Note: the PDK is modified. The flow below ran on IHP SG13G2 with a modified .lib file, in which the cells' delays, pin capacitances and power were randomly rescaled. The results are therefore not those of the original IHP SG13G2. The other PDK files (.lef, .gds, wire RC) are unchanged.

## src/rtl/axis_avl_pkg.sv

```systemverilog
// Shared types and helpers for the AXI4-Stream to Avalon-ST bridge.
// Holds the packet FSM state enum, LFSR constants and TKEEP->EMPTY count.
package axis_avl_pkg;

   typedef enum logic [1:0] {
      S_SOP,
      S_BODY,
      S_DROP
   } state_t;

   // Flag part of a buffered beat; data/empty/channel widths are
   // per-instance, so the full beat struct is built in the bridge.
   typedef struct packed {
      logic sop;
      logic eop;
   } beat_flags_t;

   // x^16+x^14+x^13+x^11+1, right-shifting Galois form
   localparam logic [15:0] LFSR_SEED = 16'hACE1;
   localparam logic [15:0] LFSR_POLY = 16'hB400;

   // Number of unused bytes in a low-aligned TKEEP of nbytes lanes
   function automatic int keep_zeros(input logic [31:0] keep,
                                     input int nbytes);
      int z;
      z = 0;
      for (int i = 0; i < 32; i++)
         if (i < nbytes && !keep[i])
            z++;
      return z;
   endfunction

endpackage

```

## src/rtl/axis_sync_fifo.sv

```systemverilog
// Generic first-word-fall-through synchronous FIFO.
// Ports: clk/rst_n, push/wdata, pop/rdata (head), level, full, empty.
module axis_sync_fifo #(
   parameter int WIDTH = 8,
   parameter int DEPTH = 8
) (
   input  logic                     clk,
   input  logic                     rst_n,
   input  logic                     push,
   input  logic [WIDTH-1:0]         wdata,
   input  logic                     pop,
   output logic [WIDTH-1:0]         rdata,
   output logic [$clog2(DEPTH):0]   level,
   output logic                     full,
   output logic                     empty
);

   localparam int AW = $clog2(DEPTH);

   logic [WIDTH-1:0] mem [DEPTH];
   logic [AW-1:0]    wp;
   logic [AW-1:0]    rp;
   logic [AW:0]      cnt;
   logic             wr;
   logic             rd;

   assign full  = (cnt == (AW+1)'(DEPTH));
   assign empty = (cnt == '0);
   assign wr    = push && !full;
   assign rd    = pop && !empty;
   assign rdata = mem[rp];
   assign level = cnt;

   always_ff @(posedge clk or negedge rst_n) begin
      if (!rst_n) begin
         wp  <= '0;
         rp  <= '0;
         cnt <= '0;
      end else begin
         if (wr)
            wp <= wp + AW'(1);
         if (rd)
            rp <= rp + AW'(1);
         if (wr && !rd)
            cnt <= cnt + (AW+1)'(1);
         else if (rd && !wr)
            cnt <= cnt - (AW+1)'(1);
      end
   end

   always_ff @(posedge clk) begin
      if (wr)
         mem[wp] <= wdata;
   end

endmodule

```

## src/rtl/axis2avl_bridge.sv

```systemverilog
// AXI4-Stream slave to Avalon-ST source bridge with channel mapping,
// elastic FIFO, TKEEP->EMPTY and max-length truncation.
// Ports: S_AXIS_* ingress, DATA_INPUT_* Avalon egress, PKT_TRUNC and
// KEEP_ERR pulses, FIFO_LEVEL. AXIS2AVL_BIST_EN adds BIST_MODE + LFSR.
module axis2avl_bridge
   import axis_avl_pkg::*;
#(
   parameter int DATA_WIDTH  = 16,
   parameter int CH_WIDTH    = 2,
   parameter int FIFO_DEPTH  = 8,
   parameter int MAX_PKT_LEN = 1000,
   parameter int EMPTY_WIDTH =
      (DATA_WIDTH > 8) ? $clog2(DATA_WIDTH/8) : 1
) (
   input  logic                          S_AXIS_ACLK,
   input  logic                          S_AXIS_ARESETN,
`ifdef AXIS2AVL_BIST_EN
   input  logic                          BIST_MODE,
`endif
   output logic                          S_AXIS_TREADY,
   input  logic [DATA_WIDTH-1:0]         S_AXIS_TDATA,
   input  logic [DATA_WIDTH/8-1:0]       S_AXIS_TKEEP,
   input  logic                          S_AXIS_TLAST,
   input  logic                          S_AXIS_TVALID,
   input  logic [CH_WIDTH-1:0]           S_AXIS_TDEST,
   input  logic                          DATA_INPUT_READY,
   output logic                          DATA_INPUT_VALID,
   output logic                          DATA_INPUT_STARTOFPACKET,
   output logic                          DATA_INPUT_ENDOFPACKET,
   output logic [DATA_WIDTH-1:0]         DATA_INPUT_DATA,
   output logic [EMPTY_WIDTH-1:0]        DATA_INPUT_EMPTY,
   output logic [CH_WIDTH-1:0]           DATA_INPUT_CHANNEL,
   output logic                          PKT_TRUNC,
   output logic                          KEEP_ERR,
   output logic [$clog2(FIFO_DEPTH):0]   FIFO_LEVEL
);

   localparam int KW   = DATA_WIDTH/8;
   localparam int CNTW = $clog2(MAX_PKT_LEN+1);

   typedef struct packed {
      logic [DATA_WIDTH-1:0]  data;
      beat_flags_t            flags;
      logic [EMPTY_WIDTH-1:0] empty;
      logic [CH_WIDTH-1:0]    channel;
   } beat_t;

   state_t              state;
   logic [CNTW-1:0]     cnt;
   logic [CNTW-1:0]     idx;
   logic [CH_WIDTH-1:0] ch_q;
   logic                rdy_q;
   logic                at_max;
   logic                axi_en;
   logic                tready_core;
   logic                acc;
   logic                push;
   logic                pop;
   logic                trunc;
   logic                full;
   logic                empty;
   beat_t               wr_beat;
   beat_t               head;
   beat_t               last_q;
   beat_t               shown;

   logic                  src_valid;
   logic [DATA_WIDTH-1:0] src_data;
   logic [KW-1:0]         src_keep;
   logic                  src_last;
   logic [CH_WIDTH-1:0]   src_dest;

`ifdef AXIS2AVL_BIST_EN
   logic        bist_q;
   logic [15:0] lfsr;
   assign axi_en = !BIST_MODE;
`else
   assign axi_en = 1'b1;
`endif

   // Position of the beat being offered within the current packet
   assign idx    = (state == S_SOP) ? CNTW'(1) : cnt + CNTW'(1);
   assign at_max = (idx == CNTW'(MAX_PKT_LEN));

   // rdy_q holds TREADY low for the first cycle after reset release
   assign tready_core   = rdy_q && (state == S_DROP || !full);
   assign S_AXIS_TREADY = tready_core && axi_en;

   always_comb begin
      src_valid = S_AXIS_TVALID && axi_en;
      src_data  = S_AXIS_TDATA;
      src_keep  = S_AXIS_TKEEP;
      src_last  = S_AXIS_TLAST;
      src_dest  = S_AXIS_TDEST;
`ifdef AXIS2AVL_BIST_EN
      if (BIST_MODE) begin
         // generator starts the cycle after the reseed
         src_valid = bist_q;
         src_data  = DATA_WIDTH'(lfsr);
         src_keep  = '1;
         src_last  = at_max;
         src_dest  = '0;
      end
`endif
   end

   assign acc   = src_valid && tready_core;
   assign push  = acc && (state != S_DROP);
   assign trunc = push && at_max && !src_last;

   always_comb begin
      wr_beat.data       = src_data;
      wr_beat.flags.sop  = (state == S_SOP);
      wr_beat.flags.eop  = src_last || at_max;
      wr_beat.empty      = '0;
      if (src_last)
         wr_beat.empty = EMPTY_WIDTH'(keep_zeros(32'(src_keep), KW));
      wr_beat.channel    = (state == S_SOP) ? src_dest : ch_q;
   end

   always_ff @(posedge S_AXIS_ACLK or negedge S_AXIS_ARESETN) begin
      if (!S_AXIS_ARESETN) begin
         state     <= S_SOP;
         cnt       <= '0;
         ch_q      <= '0;
         rdy_q     <= 1'b0;
         PKT_TRUNC <= 1'b0;
         KEEP_ERR  <= 1'b0;
         last_q    <= '0;
      end else begin
         rdy_q     <= 1'b1;
         PKT_TRUNC <= trunc;
         KEEP_ERR  <= acc && !src_last && (src_keep != '1);
         if (pop)
            last_q <= head;
         if (acc) begin
            if (state == S_DROP) begin
               if (src_last)
                  state <= S_SOP;
            end else begin
               cnt <= idx;
               if (state == S_SOP)
                  ch_q <= src_dest;
               if (trunc)
                  state <= S_DROP;
               else if (src_last)
                  state <= S_SOP;
               else
                  state <= S_BODY;
            end
         end
`ifdef AXIS2AVL_BIST_EN
         if (BIST_MODE && !bist_q) begin
            state <= S_SOP;
            cnt   <= '0;
         end
`endif
      end
   end

`ifdef AXIS2AVL_BIST_EN
   always_ff @(posedge S_AXIS_ACLK or negedge S_AXIS_ARESETN) begin
      if (!S_AXIS_ARESETN) begin
         bist_q <= 1'b0;
         lfsr   <= LFSR_SEED;
      end else begin
         bist_q <= BIST_MODE;
         if (BIST_MODE && !bist_q)
            lfsr <= LFSR_SEED;
         else if (BIST_MODE && acc)
            lfsr <= lfsr[0] ? ((lfsr >> 1) ^ LFSR_POLY) : (lfsr >> 1);
      end
   end
`endif

   axis_sync_fifo #(
      .WIDTH ($bits(beat_t)),
      .DEPTH (FIFO_DEPTH)
   ) u_fifo (
      .clk   (S_AXIS_ACLK),
      .rst_n (S_AXIS_ARESETN),
      .push  (push),
      .wdata (wr_beat),
      .pop   (pop),
      .rdata (head),
      .level (FIFO_LEVEL),
      .full  (full),
      .empty (empty)
   );

   assign pop   = !empty && DATA_INPUT_READY;
   // outputs hold the last popped beat while the FIFO is empty
   assign shown = empty ? last_q : head;

   assign DATA_INPUT_VALID         = !empty;
   assign DATA_INPUT_STARTOFPACKET = shown.flags.sop;
   assign DATA_INPUT_ENDOFPACKET   = shown.flags.eop;
   assign DATA_INPUT_DATA          = shown.data;
   assign DATA_INPUT_EMPTY         = shown.empty;
   assign DATA_INPUT_CHANNEL       = shown.channel;

endmodule

```

## config.mk

```make
export PLATFORM = ihp-sg13g2
export DESIGN_NAME = axis2avl_bridge
export DESIGN_NICKNAME = d
export VERILOG_FILES = /design/src/rtl/axis_avl_pkg.sv /design/src/rtl/axis_sync_fifo.sv /design/src/rtl/axis2avl_bridge.sv
export SDC_FILE = /design/constraint.sdc
export NUM_CORES = 1
export LEC_CHECK = 0
export ABC_AREA = 1
export BUFFER_PORTS_ARGS = -buffer_cell sg13g2_buf_2
export CORE_MARGIN = 17
export CORE_UTILIZATION = 35
export CTS_BUF_LIST = sg13g2_buf_4 sg13g2_buf_8
export DETAILED_ROUTE_END_ITERATION = 7
export LIB_FILES = /design/modified/sg13g2_stdcell_typ_1p20V_25C.lib
export PLACE_DENSITY_LB_ADDON = 0.25
export SYNTH_ARGS = -nofsm -noshare
export SYNTH_HDL_FRONTEND = slang
export SYNTH_SLANG_ARGS = --single-unit
```

## constraint.sdc

```tcl
create_clock -name S_AXIS_ACLK -period 2.1 [get_ports S_AXIS_ACLK]
set_input_delay 0.21 -clock S_AXIS_ACLK [delete_from_list [all_inputs] [get_ports S_AXIS_ACLK]]
set_output_delay 0.21 -clock S_AXIS_ACLK [all_outputs]
set_load 0.02 [all_outputs]
```

## ihp-sg13g2_excerpts/config.mk

```make
# From ihp-sg13g2/config.mk (excerpt)
# The design's config.mk overrides what is set with ?=.
export DONT_USE_CELLS += \
sg13g2_lgcp_1 \
sg13g2_sighold \
sg13g2_slgcp_1 \
sg13g2_dfrbp_2
export IO_PLACER_V ?= Metal2
export IO_PLACER_H ?= Metal3
export CORE_MARGIN ?= 17.5
export PLACE_DENSITY ?= 0.65
export MIN_ROUTING_LAYER    ?= Metal2
export MAX_ROUTING_LAYER    ?= Metal5
```

## ihp-sg13g2_excerpts/tech.lef

```lef
# From ihp-sg13g2/lef/sg13g2_tech.lef (excerpt)
LAYER Metal1
  TYPE ROUTING ;
  DIRECTION HORIZONTAL ;
  PITCH 0.42 ;
  WIDTH 0.16 ;
END Metal1
LAYER Metal2
  TYPE ROUTING ;
  DIRECTION VERTICAL ;
  PITCH 0.48 ;
  WIDTH 0.20 ;
END Metal2
LAYER Metal3
  TYPE ROUTING ;
  DIRECTION HORIZONTAL ;
  PITCH 0.42 ;
  WIDTH 0.20 ;
END Metal3
LAYER Metal4
  TYPE ROUTING ;
  DIRECTION VERTICAL ;
  PITCH 0.48 ;
  WIDTH 0.20 ;
END Metal4
LAYER Metal5
  TYPE ROUTING ;
  DIRECTION HORIZONTAL ;
  PITCH 0.42 ;
  WIDTH 0.20 ;
END Metal5
# From ihp-sg13g2/lef/sg13g2_stdcell.lef (excerpt)
SITE CoreSite
  CLASS CORE ;
  SIZE 0.48 BY 3.78 ;
END CoreSite
```

## ihp-sg13g2_excerpts/setRC.tcl

```tcl
# From ihp-sg13g2/setRC.tcl (excerpt)
# Resistance in kohm and capacitance in pF, per um of wire. Final timing uses extracted values instead.
set_layer_rc -layer Metal2 -resistance 2.53519E-03 -capacitance 1.69121E-04
set_layer_rc -layer Metal3 -resistance 1.54329E-03 -capacitance 1.82832E-04
set_layer_rc -layer Metal4 -resistance 6.31424E-04 -capacitance 1.66454E-04
set_layer_rc -layer Metal5 -resistance 6.84051E-04 -capacitance 8.57431E-05
set_wire_rc -signal -resistance 2.07259E-03 -capacitance 1.73072E-04
set_wire_rc -clock -resistance 2.48603E-03 -capacitance 1.44812E-04
```

## ihp-sg13g2_excerpts/modified/cells.lib

```liberty
/* modified .lib: these are not the original PDK's values */
/* An excerpt, not the whole library; the values are the modified ones that the flow read. Cells:
   for some kinds of gate, the type with the most total area after synthesis of run 1. Some cells of
   the worst setup path after layout of run 1 are included. Some of that path's arcs have their
   delay table, with only the index points near the path's slews and loads. Of an arc's conditions,
   only those that set its delay on the path are kept. The other tables are samples, cut to their
   first index points. Other cells, attributes and tables are omitted. */
/* /design/modified/sg13g2_stdcell_typ_1p20V_25C.lib (modified) */
library (sg13g2_stdcell_typ_1p20V_25C) {
  delay_model : table_lookup;
  capacitive_load_unit (1,pf);
  leakage_power_unit : "1pW";
  time_unit : "1ns";
  voltage_unit : "1V";
  input_threshold_pct_fall : 50;
  input_threshold_pct_rise : 50;
  nom_voltage : 1.2;
  output_threshold_pct_fall : 50;
  output_threshold_pct_rise : 50;
  slew_lower_threshold_pct_fall : 20;
  slew_lower_threshold_pct_rise : 20;
  slew_upper_threshold_pct_fall : 80;
  slew_upper_threshold_pct_rise : 80;
  power_lut_template (POWER_7x7ds1) {
    variable_1 : input_transition_time;
    variable_2 : total_output_net_capacitance;
  }
  lu_table_template (TIMING_DELAY_7x7ds1) {
    variable_1 : input_net_transition;
    variable_2 : total_output_net_capacitance;
  }
  power_lut_template (passive_POWER_7x1ds1) {
    variable_1 : input_transition_time;
  }
  cell (sg13g2_a221oi_1) {
    area : 14.5152;
    cell_leakage_power : 89.9779;
    pin (Y) {
      direction : "output";
      function : "!((A1*A2)+(B1*B2)+C1)";
      timing () {
        related_pin : "A1";
        timing_sense : negative_unate;
        timing_type : combinational;
        when : "(A2 * !B1 * !B2 * !C1)";
        cell_fall (TIMING_DELAY_7x7ds1) {
          index_1 ("0.0966, 0.174, 0.3294");
          index_2 ("0.001, 0.0234");
          values ( \
            "0.104043, 0.230292", \
            "0.132946, 0.276105", \
            "0.175304, 0.350482" \
          );
        }
      }
    }
    pin (A1) {
      direction : "input";
      capacitance : 0.00290722;
    }
    pin (A2) {
      direction : "input";
      capacitance : 0.00294242;
    }
    pin (B1) {
      direction : "input";
      capacitance : 0.00286604;
    }
    pin (B2) {
      direction : "input";
      capacitance : 0.00296018;
    }
    pin (C1) {
      direction : "input";
      capacitance : 0.00279878;
    }
  }
  cell (sg13g2_and3_1) {
    area : 12.7008;
    cell_leakage_power : 120.263;
    pin (X) {
      direction : "output";
      function : "(A*B*C)";
      timing () {
        related_pin : "A";
        timing_sense : positive_unate;
        timing_type : combinational;
        cell_rise (TIMING_DELAY_7x7ds1) {
          index_1 ("0.0186, 0.0966, 0.174");
          index_2 ("0.001, 0.0234, 0.039");
          values ( \
            "0.0791124, 0.145647, 0.184334", \
            "0.107096, 0.17408, 0.213021", \
            "0.127467, 0.195802, 0.234762" \
          );
        }
      }
    }
    pin (A) {
      direction : "input";
      capacitance : 0.00268786;
    }
    pin (B) {
      direction : "input";
      capacitance : 0.00266527;
    }
    pin (C) {
      direction : "input";
      capacitance : 0.00267383;
    }
  }
  cell (sg13g2_buf_1) {
    area : 7.2576;
    cell_leakage_power : 59.5712;
    pin (X) {
      direction : "output";
      function : "A";
    }
    pin (A) {
      direction : "input";
      capacitance : 0.00235393;
    }
  }
  cell (sg13g2_buf_2) {
    area : 9.072;
    pin (X) {
      direction : "output";
      function : "A";
      timing () {
        related_pin : "A";
        timing_sense : positive_unate;
        timing_type : combinational;
        cell_rise (TIMING_DELAY_7x7ds1) {
          index_1 ("0.0186, 0.0966, 0.174");
          index_2 ("0.001, 0.0468, 0.078");
          values ( \
            "0.0543863, 0.122416, 0.164868", \
            "0.0907031, 0.159781, 0.202187", \
            "0.114201, 0.184716, 0.227187" \
          );
        }
      }
    }
    pin (A) {
      direction : "input";
      capacitance : 0.00272403;
    }
  }
  cell (sg13g2_dfrbpq_1) {
    area : 48.9888;
    cell_leakage_power : 423.728;
    pin (Q) {
      direction : "output";
      function : "IQ";
      timing () {
        related_pin : "CLK";
        timing_sense : non_unate;
        timing_type : rising_edge;
        cell_rise (TIMING_DELAY_7x7ds1) {
          index_1 ("0.0186, 0.0966, 0.174");
          index_2 ("0.001, 0.0234, 0.039");
          values ( \
            "0.181322, 0.257005, 0.307252", \
            "0.224904, 0.301254, 0.351635", \
            "0.25468, 0.33089, 0.381258" \
          );
        }
      }
    }
    pin (CLK) {
      direction : "input";
      capacitance : 0.00293586;
      internal_power () {
        rise_power (passive_POWER_7x1ds1) {
          index_1 ("0.0186, 0.0966");
          values ( \
            "0.00607574, 0.00586328" \
          );
        }
      }
    }
    pin (D) {
      direction : "input";
      capacitance : 0.0015048;
    }
    pin (RESET_B) {
      direction : "input";
      capacitance : 0.00539186;
    }
    ff (IQ,IQN) {
      clear : "RESET_B'";
      clocked_on : "CLK";
      next_state : "D";
    }
  }
  cell (sg13g2_inv_1) {
    area : 5.4432;
    cell_leakage_power : 61.1131;
    pin (Y) {
      direction : "output";
      function : "!(A)";
      timing () {
        related_pin : "A";
        timing_sense : negative_unate;
        timing_type : combinational;
        cell_rise (TIMING_DELAY_7x7ds1) {
          index_1 ("0.0186, 0.0966");
          index_2 ("0.0234, 0.039");
          values ( \
            "0.0908397, 0.137107", \
            "0.136296, 0.184406" \
          );
        }
      }
    }
    pin (A) {
      direction : "input";
      capacitance : 0.00209324;
    }
  }
  cell (sg13g2_mux2_1) {
    area : 18.144;
    cell_leakage_power : 120.706;
    pin (X) {
      direction : "output";
      function : "(!S*A0)+(S*A1)";
      timing () {
        related_pin : "A0";
        timing_sense : positive_unate;
        timing_type : combinational;
        cell_rise (TIMING_DELAY_7x7ds1) {
          index_1 ("0.0186, 0.0966");
          index_2 ("0.001, 0.0234");
          values ( \
            "0.0660981, 0.125182", \
            "0.0958103, 0.155173" \
          );
        }
      }
    }
    pin (A0) {
      direction : "input";
      capacitance : 0.00225225;
    }
    pin (A1) {
      direction : "input";
      capacitance : 0.00233653;
    }
    pin (S) {
      direction : "input";
      capacitance : 0.00409075;
    }
  }
  cell (sg13g2_nand2_1) {
    area : 7.2576;
    cell_leakage_power : 69.0588;
    pin (Y) {
      direction : "output";
      function : "!(A*B)";
      timing () {
        related_pin : "A";
        timing_sense : negative_unate;
        timing_type : combinational;
        cell_fall (TIMING_DELAY_7x7ds1) {
          index_1 ("0.0186, 0.0966, 0.174");
          index_2 ("0.001, 0.0234, 0.039");
          values ( \
            "0.0298478, 0.122901, 0.186004", \
            "0.0524019, 0.163943, 0.227875", \
            "0.065115, 0.199186, 0.267488" \
          );
        }
      }
      internal_power () {
        related_pin : "B";
        rise_power (POWER_7x7ds1) {
          index_1 ("0.0186, 0.0966");
          index_2 ("0.001, 0.0234, 0.039");
          values ( \
            "0.00128516, 0.00138236, 0.0013661", \
            "0.00118465, 0.00129268, 0.0012961" \
          );
        }
      }
    }
    pin (A) {
      direction : "input";
      capacitance : 0.00236646;
    }
    pin (B) {
      direction : "input";
      capacitance : 0.00244206;
    }
  }
  cell (sg13g2_nor2_1) {
    area : 7.2576;
    cell_leakage_power : 43.1202;
    pin (Y) {
      direction : "output";
      function : "!(A+B)";
      timing () {
        related_pin : "A";
        timing_sense : negative_unate;
        timing_type : combinational;
        cell_rise (TIMING_DELAY_7x7ds1) {
          index_1 ("0.0186, 0.0966, 0.174");
          index_2 ("0.001, 0.0234, 0.039");
          values ( \
            "0.0432063, 0.178105, 0.270577", \
            "0.0675789, 0.210161, 0.302945", \
            "0.080822, 0.238132, 0.332099" \
          );
        }
      }
    }
    pin (A) {
      direction : "input";
      capacitance : 0.00294946;
    }
    pin (B) {
      direction : "input";
      capacitance : 0.00283149;
    }
  }
  cell (sg13g2_o21ai_1) {
    area : 9.072;
    cell_leakage_power : 65.8528;
    pin (Y) {
      direction : "output";
      function : "!((A1+A2)*B1)";
      timing () {
        related_pin : "A2";
        timing_sense : negative_unate;
        timing_type : combinational;
        cell_rise (TIMING_DELAY_7x7ds1) {
          index_1 ("0.0186, 0.0966");
          index_2 ("0.001, 0.0234, 0.039");
          values ( \
            "0.0479567, 0.177418, 0.265464", \
            "0.0720759, 0.206633, 0.294967" \
          );
        }
      }
      timing () {
        related_pin : "B1";
        timing_sense : negative_unate;
        timing_type : combinational;
        when : "(!A1 * A2)";
        cell_rise (TIMING_DELAY_7x7ds1) {
          index_1 ("0.0966, 0.174");
          index_2 ("0.001, 0.0234, 0.039");
          values ( \
            "0.0409934, 0.12075, 0.164558", \
            "0.0512601, 0.150429, 0.197826" \
          );
        }
      }
      internal_power () {
        related_pin : "B1";
        rise_power (POWER_7x7ds1) {
          index_1 ("0.0186, 0.0966");
          index_2 ("0.001, 0.0234, 0.039");
          values ( \
            "0.0014327, 0.00186716, 0.00186071", \
            "0.00130295, 0.00166749, 0.00170045" \
          );
        }
      }
    }
    pin (A1) {
      direction : "input";
      capacitance : 0.00286582;
    }
    pin (A2) {
      direction : "input";
      capacitance : 0.00283951;
    }
    pin (B1) {
      direction : "input";
      capacitance : 0.00272819;
    }
  }
  cell (sg13g2_tiehi) {
    area : 7.2576;
    cell_leakage_power : 27.8717;
    pin (L_HI) {
      direction : "output";
      function : "1";
    }
  }
  cell (sg13g2_xnor2_1) {
    area : 14.5152;
    cell_leakage_power : 151.918;
    pin (Y) {
      direction : "output";
      function : "!(A^B)";
      timing () {
        related_pin : "A";
        timing_sense : non_unate;
        timing_type : combinational;
        cell_rise (TIMING_DELAY_7x7ds1) {
          index_1 ("0.0186, 0.0966");
          index_2 ("0.001, 0.0234, 0.039");
          values ( \
            "0.0429729, 0.147268, 0.218314", \
            "0.0647309, 0.172681, 0.244014" \
          );
        }
      }
    }
    pin (A) {
      direction : "input";
      capacitance : 0.00455365;
    }
    pin (B) {
      direction : "input";
      capacitance : 0.00412153;
    }
  }
}
```

# results with the modified .lib
-- Use of the excerpt's cells after synthesis of run 1
- instances and area (cell ; number ; area of all instances (sq um)):
    dfrbpq_1 ; 216 ; 10581.6
    nand2_1 ; 317 ; 2300.7
    o21ai_1 ; 240 ; 2177.3
    inv_1 ; 71 ; 386.5
    buf_1 ; 47 ; 341.1
    mux2_1 ; 14 ; 254.0
    buf_2 ; 20 ; 181.4
    a221oi_1 ; 12 ; 174.2
    nor2_1 ; 22 ; 159.7
    xnor2_1 ; 11 ; 159.7
    and3_1 ; 1 ; 12.7
    tiehi ; 1 ; 7.3
    other types (18) ; 172 ; 1712.8
    total ; 1144 ; 18448.8

-- Slew, load and delay along the final worst setup path of run 1
Extracted parasitics: loads include the wires, and delays are computed at the effective capacitance, not at the whole load.
- kind: reg2out
- launch clock arrival: 0.2660 ns
- arc by arc (cell ; pins ; edge in and out ; input wire delay (ns) ; slew at the input (ns) ; fanout ; load capacitance (pF) ; cell delay (ns)):
    dfrbpq_1 ; CLK->Q ; rise->rise ; 0.0000 ; 0.0322 ; 6 ; 0.0217 ; 0.2589
    nand2_1 ; A->Y ; rise->fall ; 0.0002 ; 0.1105 ; 2 ; 0.0067 ; 0.0843
    inv_1 ; A->Y ; fall->rise ; 0.0000 ; 0.0626 ; 6 ; 0.0354 ; 0.1524
    buf_2 ; A->X ; rise->rise ; 0.0003 ; 0.1605 ; 7 ; 0.0403 ; 0.1696
    buf_2 ; A->X ; rise->rise ; 0.0013 ; 0.0903 ; 8 ; 0.0592 ; 0.1730
    a221oi_1 ; A1->Y ; rise->fall ; 0.0006 ; 0.1234 ; 1 ; 0.0064 ; 0.1461
    o21ai_1 ; B1->Y ; fall->rise ; 0.0001 ; 0.1172 ; 1 ; 0.0060 ; 0.0625
    nand2_1 ; A->Y ; rise->fall ; 0.0001 ; 0.0793 ; 2 ; 0.0080 ; 0.0807
    o21ai_1 ; A2->Y ; fall->rise ; 0.0001 ; 0.0638 ; 1 ; 0.0090 ; 0.1089
    buf_2 ; A->X ; rise->rise ; 0.0001 ; 0.1013 ; 1 ; 0.0231 ; 0.1252
- data arrival time: 1.6307 ns
- data required time: 1.8900 ns
- slack: 0.2593 ns

# results with the modified .lib
==> results of run 1 <==
-- area by class of cell --
| cell class | instances | area, µm² | share of cell area |
|---|---|---|---|
| Sequential cell | 216 | 10600 | 0.498 |
| Multi-Input combinational cell | 777 | 6810 | 0.321 |
| Timing Repair Buffer | 166 | 1350 | 0.0637 |
| Tie cell | 169 | 1230 | 0.0577 |
| Clock buffer | 34 | 793 | 0.0373 |
| Inverter | 78 | 445 | 0.0209 |
| Clock inverter | 2 | 29.0 | 0.00137 |
-- cells by family (layout without fill, tap and decap cells) --
kind of cell | count (synthesis) | in the layout | share of synthesized area
buffers and inverters | 150 | 280 | 0.0568
other | 1 | 169 | 0.000393
XOR/XNOR | 13 | 13 | 0.0102
AO/OA/AOI/OAI | 262 | 262 | 0.133
multiplexers | 14 | 14 | 0.0138
flip-flops | 216 | 216 | 0.574
AND/OR/NAND/NOR | 488 | 488 | 0.213
-- critical path: cells and delay by family, from the launching register on --
family	cells	cell delay, ns
AND/OR/NAND/NOR	2	0.16
flip-flops	1	0.26
AO/OA/AOI/OAI	3	0.32
buffers and inverters	4	0.62
-- metrics by stage --
| step | hold slack, ns | util | power, mW |
|---|---|---|---|
| 2_1_floorplan | 0.276 | - | 7.35 |
| 3_3_place_gp | 0.295 | 0.393 | 9.02 |
| 3_5_place_dp | 0.299 | 0.393 | 9.10 |
| 4_1_cts | 0.0943 | 0.409 | 11.3 |
| 5_1_grt | 0.0954 | 0.409 | 12.1 |
| 6_report | 0.122 | 0.409 | 11.2 |
-- worst max path at each step --
stage | from | endpoint | slack (ns) | depth (start not counted)
global route | u_fifo.rp[0] | DATA_INPUT_DATA[9] | 0.06 | 9
CTS | u_fifo.rp[0] | DATA_INPUT_DATA[9] | 0.22 | 9
detailed placement | u_fifo.level[1] | u_fifo.mem[5][8] | 0.45 | 9
floorplan | u_fifo.level[1] | u_fifo.level[3] | 0.84 | 10
finish | u_fifo.rp[0] | DATA_INPUT_DATA[9] | 0.26 | 9
global placement | state[0] | u_fifo.mem[5][17] | 0.44 | 9
-- power by group --
part           total (mW)  internal [mW]  switching, mW
combinational        3.95           1.33           2.62
clock                2.19           1.11           1.08
sequential           5.07           4.47          0.606
-- flip-flops by register name, summed over array words and instances, names as in the netlist --
register,flops
KEEP_ERR,1
PKT_TRUNC,1
ch_q,2
cnt,10
last_q,21
rdy_q,1
state,2
u_fifo.level,4
u_fifo.mem,168
u_fifo.rp,3
u_fifo.wp,3
-- cell usage in the layout, fill, tap and decap left out, types with 8 or more instances in the layout --
| cell | n |
|---|---|
| buf_2 | 61 |
| inv_1 | 71 |
| dfrbpq_1 | 216 |
| tiehi | 169 |
| buf_8 | 34 |
| buf_1 | 101 |
| nor2_1 | 22 |
| a221oi_1 | 12 |
| nand4_1 | 22 |
| mux2_1 | 14 |
| nand3_1 | 45 |
| nor2_2 | 8 |
| xnor2_1 | 11 |
| o21ai_1 | 240 |
| a21oi_1 | 8 |
| nand2_1 | 317 |
| nand2b_1 | 53 |
-- metal layers --
layer / vias up / global-route usage / routed length, µm
Metal1: 4359 / - / -
Metal2: 3663 / 0.179 / 20500
Metal3: 64 / 0.115 / 16500
Metal4: 0 / 0 / 497
Metal5: - / 0 / 0
==> flow_summary_export.csv, run 1 <==
group,metric,value,unit
detailed_routing,drc,0,
sta,finalClockSkew,0.00726,ns
critical_path,max_stage_delay,0.26,ns
power,leakage,1020,nW
floorplanning,die_height,264,µm
power,ir_drop,7400,µV
yosys,yosys_warnings,1,
finish,antenna_cells,0,
floorplanning,dieArea,69500,µm²
cts,cts_resized,0,
sta,fin_setup_tns,0,ns
yosys,ys_seq_elements,216,
yosys,yosysMostFrequentCell,"nand2_1",
sta,max_freq,0.543,GHz
cts,cts_buffer_depth,3,
yosys,synth_top_cell_by_area,"dfrbpq_1",
sta,worst_slew_pin_slew,0.406,ns
floorplanning,core,51900,µm²
detailed_routing,drt.antenna.violating_nets,0,
placed_design,hpwl,28600,µm
global_routing,grt-ovfl-total,0,
cts,cts_tree,"done",
floorplanning,die_w,264,µm
finish,drive_gt1_frac,0.0874,
sta,hold_viol,0,
critical_path,r2r_start,"state[0]",
cts,clk_latency,0.27,ns
status,status,"finished clean",
hold_path,hold-path-endpoint,"KEEP_ERR",
finish,final_nets,1466,
critical_path,reg2reg_depth,11,
global_routing,grt_max_degree,9,
floorplanning,rows,60,
hold_path,min_from,"S_AXIS_TLAST",
finish,num-fill-cells,3286,
detailed_routing,drt_iter0_markers,328,
global_routing,grt_pass1_vias,8584,
placed_design,post-place-ws,0.451,ns
cts,postCtsSetupBuffers,0,
critical_path,critPathLaunchType,"flip-flop",
critical_path,setup.worst_path.end_class,"output pin",
cts,cts_buffers,33,
placed_design,gp_congestion,0.485,
yosys,synth.yosys.seq_area_share,0.574,
sta,setup_slack,0.259,ns
sta,finalCritPeriodShare,0.877,
cts,htree_levels,2,
finish,final-instance-count-excl-fill,1442,
cts,ctsHoldBuffers,0,
sta,drv_fanout,0,
flow_run,maxCapViolations,0,
sta,drv_slew,0,
yosys,ys_top_cells_by_count,"nand2_1, o21ai_1, dfrbpq_1, inv_1, nand2b_1",
sta,timing.slew.headroom,0.838,
critical_path,cp_common_cell,"buf_2",
sta,min_period,1.84,ns
yosys,synthFlopType,"dfrbpq_1",
yosys,syn_area,18400,µm²
critical_path,critical_path.max_fanout,8,
yosys,postSynthAreaPerCell,16.1,µm²
critical_path,cp_slowest_cell,"dfrbpq_1",
critical_path,critical_path_class,"reg -> out",
hold_path,holdPathStages,2,
critical_path,crit_chain,"nand2_1, inv_1, buf_2, buf_2, a221oi_1, o21ai_1, nand2_1, o21ai_1, buf_2",
critical_path,reg2reg_to,"u_fifo.mem[7][19]",
global_routing,antenna_found_initial,0,
detailed_routing,dr.pass1.iters,4,
detailed_routing,routed_via_density,5.61,
floorplanning,tap_cells,0,
critical_path,arrival,1.63,ns
yosys,synth.area.top_cells,"dfrbpq_1, nand2_1, o21ai_1",
floorplanning,io_pins,54,
yosys,synth_top_area_frac,0.574,
placed_design,placed_cells,1406,
global_routing,grt_usage,0.0719,
detailed_routing,vias,8086,
cts,cts.reportedPaths.clkPinSlew,0.03,ns
cts,cts_root_buffer,"buf_8",
critical_path,rrSetupSlack,0.46,ns
yosys,syn_inst,1144,
placed_design,dpl_cell_area,20400,µm²
placed_design,numPortBuffers,53,
critical_path,critPathRequiredTime,1.89,ns
detailed_routing,wl_per_cell,26.0,µm
yosys,yosysUniqueCellTypes,30,
sta,rsz0062_at_grt,"false",
floorplanning,initial_core_util,0.355,
finish,synthToLayoutAreaGrowth,15.1,%
cts,cts_sinks,216,
power,power_density,528,nW/µm²
hold_path,hp-class,"in -> reg",
detailed_routing,wirelength,37500,µm
sta,finalSetupViolations,0,
global_routing,grt_first_pass_wirelength,58700,µm
finish,stdcell_area,21200,µm²
(Power assumes the default switching activity.)
==> run 2, diff against run 1 <==
- CTS_BUF_LIST: sg13g2_buf_4 sg13g2_buf_8 -> not set
# results with the modified .lib
==> flow_summary_export.csv, run 2 (synthesis gave the netlist of run 1 again) <==
group,metric,value,unit
global_routing,grt_pass1_vias,8569,
power,intPower,7.78,mW
detailed_routing,drc,0,
global_routing,antenna_found_initial,0,
finish,reg.largest.list,"u_fifo.mem x168, last_q x21, cnt x10",
critical_path,cp_slowest_cell,"dfrbpq_1",
flow_run,maxCapViolations,0,
critical_path,setup.worst_path.end_class,"output pin",
cts,cts_root_buffer,"buf_8",
power,power_density,561,nW/µm²
sta,finalSetupViolations,0,
cts,postCtsSetupBuffers,0,
sta,fin_hold_ws,0.0943,ns
floorplanning,initial_core_util,0.355,
critical_path,critical_path.max_fanout,8,
hold_path,hold-path-endpoint,"KEEP_ERR",
critical_path,reg2reg_depth,10,
finish,drive_gt1_frac,0.0855,
power,p_comb_frac,0.323,
floorplanning,rows,60,
power,seq_power_share,0.415,
sta,drv_slew,0,
finish,top_register,"u_fifo.mem",
sta,hold_viol,0,
cts,cts.reportedPaths.clkPinSlew,0.03,ns
critical_path,rrSetupSlack,0.45,ns
placed_design,numPortBuffers,53,
floorplanning,tap_cells,0,
power,netSwitchingPower,4.45,mW
sta,finalClockSkew,0.00895,ns
finish,antenna_cells,0,
detailed_routing,drt.antenna.violating_nets,0,
power,p_sw_frac,0.364,
finish,final_cell_mix,"nand2_1, o21ai_1, dfrbpq_1",
floorplanning,io_pins,54,
hold_path,holdPathStages,2,
cts,ctsHoldBuffers,0,
power,leakage,1010,nW
sta,fin_setup_tns,0,ns
sta,rsz0062_at_grt,"false",
cts,cts_buffers,32,
critical_path,max_stage_delay,0.26,ns
finish,num-fill-cells,3234,
detailed_routing,vias,8058,
critical_path,critical_path_class,"reg -> out",
floorplanning,dieArea,69500,µm²
floorplanning,core,51900,µm²
detailed_routing,dr.pass1.iters,4,
critical_path,critPathRequiredTime,1.89,ns
hold_path,min_from,"S_AXIS_TLAST",
power,p_clk_frac,0.262,
sta,min_period,1.87,ns
finish,final_nets,1465,
power,ir_drop,13300,µV
global_routing,grt_max_degree,9,
global_routing,grt-ovfl-total,0,
sta,worst_slew_pin_slew,0.410,ns
placed_design,gp_congestion,0.485,
critical_path,crit_chain,"nand2_1, inv_1, buf_2, buf_2, a221oi_1, o21ai_1, nand2_1, o21ai_1, buf_2",
global_routing,grt_usage,0.0721,
critical_path,critical_path.startpoint,"u_fifo.rp[0]",
cts,cts_buffer_depth,3,
critical_path,r2r_start,"state[0]",
detailed_routing,drt_iter0_markers,307,
critical_path,arrival,1.66,ns
finish,synthToLayoutAreaGrowth,18.2,%
detailed_routing,wl_per_cell,26.2,µm
hold_path,hp-class,"in -> reg",
detailed_routing,routed_via_density,5.60,
sta,finalCritPeriodShare,0.889,
floorplanning,die_w,264,µm
status,status,"finished clean",
sta,timing.slew.headroom,0.837,
finish,largest_reg_flops,168,
critical_path,cp_common_cell,"buf_2",
detailed_routing,wirelength,37600,µm
sta,drv_fanout,0,
critical_path,critPathLaunchType,"flip-flop",
critical_path,reg2reg_to,"u_fifo.mem[2][13]",
cts,cts_resized,0,
sta,max_freq,0.536,GHz
floorplanning,die_height,264,µm
cts,cts_tree,"done",
global_routing,grt_first_pass_wirelength,58600,µm
cts,htree_levels,2,
finish,layout_commonest_cell,"nand2_1",
placed_design,hpwl,28600,µm
cts,cts_sinks,216,
cts,clk_latency,0.30,ns
run 2: cell types whose count changed in the layout (fill, tap and decap cells not counted), sizes merged:
cell and delta:
buf -1, inv -2
run 2: worst max path at each step:
stage / endpoint / slack (ns) / cells past startpoint
2_1_floorplan: u_fifo.level[3] / 0.84 / 10
3_5_place_dp: u_fifo.mem[5][8] / 0.45 / 9
4_1_cts: DATA_INPUT_DATA[9] / 0.19 / 9
6_report: DATA_INPUT_DATA[9] / 0.23 / 9
5_1_grt: DATA_INPUT_DATA[9] / 0.04 / 9
3_3_place_gp: u_fifo.mem[5][17] / 0.44 / 9
run 2: area by class of cell:
class,instances,area [µm²],share of cell area
Tie cell,169,1230,0.0562
Inverter,78,445,0.0204
Clock buffer,33,1390,0.0637
Multi-Input combinational cell,777,6810,0.312
Timing Repair Buffer,166,1350,0.0621
Sequential cell,216,10600,0.485
run 2: critical path: cells and delay by family, from the launching register on:
kind	cells	cell delay [ns]
buf+inv	4	0.61
simple gates	2	0.16
flops	1	0.26
compound gates	3	0.33
run 2: per-stage QoR:
stage          power [mW]  instance area (µm²)  utilization  setup slack [ns]  std cells
5_1_grt              13.2                21800        0.420            0.0395       1439
4_1_cts              12.4                21800        0.420             0.190       1439
3_3_place_gp         9.02                20400        0.393             0.442       1406
6_report             12.2                21800        0.420             0.234       1439
3_5_place_dp         9.10                20400        0.393             0.451       1406
2_1_floorplan        7.35                19700            -             0.838       1312
run 2: power groups by stage:
stage	registers [mW]	logic, mW	clock network [mW]
floorplan	4.84	2.50	0
detailed placement	5.12	3.98	0
CTS	5.09	4.01	3.26
global route	5.22	4.54	3.41
global placement	5.09	3.93	0
finish	5.08	3.95	3.20
run 2: metal layers:
layer	vias up	share of wire	routed length, µm	GRT usage
Metal5	-	0.00042	16	0
Metal4	4	0.012	468	0
Metal3	79	0.44	16500	0.116
Metal2	3623	0.55	20600	0.179
Metal1	4352	-	-	-
==> run 3, diff against run 2 <==
- clock period: 2.1 -> 1.55 ns (I/O delays scaled with it)
# results with the modified .lib
==> flow_summary_export.csv, run 3 (synthesis gave the netlist of run 1 again) <==
group,metric,value,unit
floorplanning,die_w,264,µm
sta,setup_slack,0.00169,ns
cts,cts.reportedPaths.clkPinSlew,0.03,ns
global_routing,grt_pass1_vias,8573,
finish,antenna_cells,0,
hold_path,min_from,"S_AXIS_TLAST",
finish,layout_commonest_cell,"nand2_1",
detailed_routing,routed_via_density,5.52,
sta,fin_setup_tns,0,ns
floorplanning,rows,60,
sta,drv_fanout,0,
finish,drive_gt1_frac,0.139,
critical_path,critical_path_class,"reg -> out",
sta,finalClockSkew,0.00682,ns
sta,hold_viol,0,
finish,reg.largest.list,"u_fifo.mem x168, last_q x21, cnt x10",
critical_path,cp_slowest_cell,"dfrbpq_2",
status,status,"finished clean",
cts,cts_sinks,216,
sta,timing.slew.headroom,0.825,
sta,rsz0062_at_grt,"true",
finish,final_cell_mix,"nand2_1, o21ai_1, dfrbpq_1",
power,power_density,779,nW/µm²
detailed_routing,wirelength,36800,µm
floorplanning,dieArea,69500,µm²
critical_path,reg2reg_to,"last_q[12]",
finish,final_nets,1536,
detailed_routing,wl_per_cell,24.4,µm
placed_design,gp_congestion,0.474,
sta,finalSetupViolations,0,
placed_design,post-place-ws,0.0670,ns
cts,cts_root_buffer,"buf_8",
finish,largest_reg_flops,168,
detailed_routing,drt_iter0_markers,332,
cts,cts_tree,"done",
finish,top_register,"u_fifo.mem",
sta,worst_slew_pin_slew,0.438,ns
global_routing,grt_first_pass_wirelength,56400,µm
placed_design,dpl_cell_area,20900,µm²
floorplanning,initial_core_util,0.355,
floorplanning,core,51900,µm²
floorplanning,die_height,264,µm
cts,clk_latency,0.30,ns
critical_path,rrSetupSlack,0.04,ns
sta,drv_slew,0,
finish,final_core_utilization,0.446,
sta,finalCritPeriodShare,0.999,
cts,htree_levels,2,
global_routing,antenna_found_initial,0,
hold_path,holdPathStages,2,
critical_path,reg2reg_depth,15,
critical_path,crit_chain,"nor2_2, buf_8, buf_16, buf_1, nand2_1, nand3_1, o21ai_1, buf_2, o21ai_1, buf_2",
critical_path,critPathRequiredTime,1.39,ns
placed_design,numPortBuffers,53,
global_routing,grt_max_degree,9,
finish,synthToLayoutAreaGrowth,25.5,%
hold_path,hold-path-endpoint,"KEEP_ERR",
critical_path,arrival,1.39,ns
placed_design,hpwl,27200,µm
global_routing,grt_usage,0.0687,
cts,cts_buffer_depth,3,
detailed_routing,drt.antenna.violating_nets,0,
power,ir_drop,12100,µV
cts,cts_buffers,32,
detailed_routing,dr.pass1.iters,4,
floorplanning,io_pins,54,
sta,min_period,1.55,ns
floorplanning,tap_cells,0,
global_routing,grt-ovfl-total,0,
detailed_routing,drc,0,
finish,stdcell_area,23100,µm²
critical_path,max_stage_delay,0.28,ns
critical_path,critPathLaunchType,"flip-flop",
critical_path,r2r_start,"u_fifo.rp[0]",
flow_run,maxCapViolations,0,
critical_path,critical_path.max_fanout,8,
sta,fin_hold_ws,0.0284,ns
hold_path,hp-class,"in -> reg",
detailed_routing,vias,8340,
critical_path,setup.worst_path.end_class,"output pin",
power,leakage,990,nW
sta,max_freq,0.646,GHz
run 3: worst max-delay path by stage:
| stage | to | slack (ns) | depth (start not counted) | startpoint |
|---|---|---|---|---|
| 2_1_floorplan | u_fifo.level[3] | 0.29 | 10 | u_fifo.level[1] |
| 3_3_place_gp | u_fifo.mem[3][13] | 0.12 | 11 | state[1] |
| 3_5_place_dp | u_fifo.mem[0][13] | 0.07 | 11 | state[1] |
| 4_1_cts | DATA_INPUT_EMPTY | -0.03 | 9 | u_fifo.rp[0] |
| 5_1_grt | DATA_INPUT_ENDOFPACKET | -0.1 | 7 | u_fifo.rp[0] |
| 6_report | DATA_INPUT_CHANNEL[0] | 0.002 | 10 | u_fifo.rp[0] |
run 3: metal layers:
metal | GRT usage | routed length [µm] | vias to the layer above
Metal1 | - | - | 4504
Metal2 | 0.164 | 19900 | 3758
Metal3 | 0.115 | 16500 | 78
Metal4 | 0 | 443 | 0
Metal5 | 0 | 0 | -
run 3: through the flow:
stage	std cells	total power [mW]
6_report	1510	18.0
5_1_grt	1510	19.4
4_1_cts	1479	17.4
3_5_place_dp	1441	12.8
3_3_place_gp	1441	12.6
2_1_floorplan	1312	9.95
run 3: layout make-up:
cell class                 instances  area (µm²)
clock buffer                      33        1390
timing repair buffer             237        2580
tie                              169        1230
fill                            3152       28800
sequential                       216       10600
multi-input combinational        777        6900
inverter                          78         464
run 3: what timing repair did:
| action | CTS | global route |
|---|---|---|
| setup endpoints to repair | 21 | 71 |
| gates resized for setup | 38 | 46 |
| hold buffers | 0 | 0 |
| pin swaps | 12 | 35 |
| setup buffers | 5 | 31 |
run 3: report_power, final:
group | switching [mW] | internal [mW] | total [mW]
Combinational | 3.96 | 2.95 | 6.91
Sequential | 0.729 | 6.06 | 6.79
Clock | 1.65 | 2.68 | 4.33
run 3: worst max-delay path, delay by kind of cell, from the launching register on:
kind                   cells  cell delay (ns)
buffers and inverters      5             0.48
DFF                        1             0.28
and+or+nand+nor            3             0.21
AOI/OAI and AO/OA          2             0.12
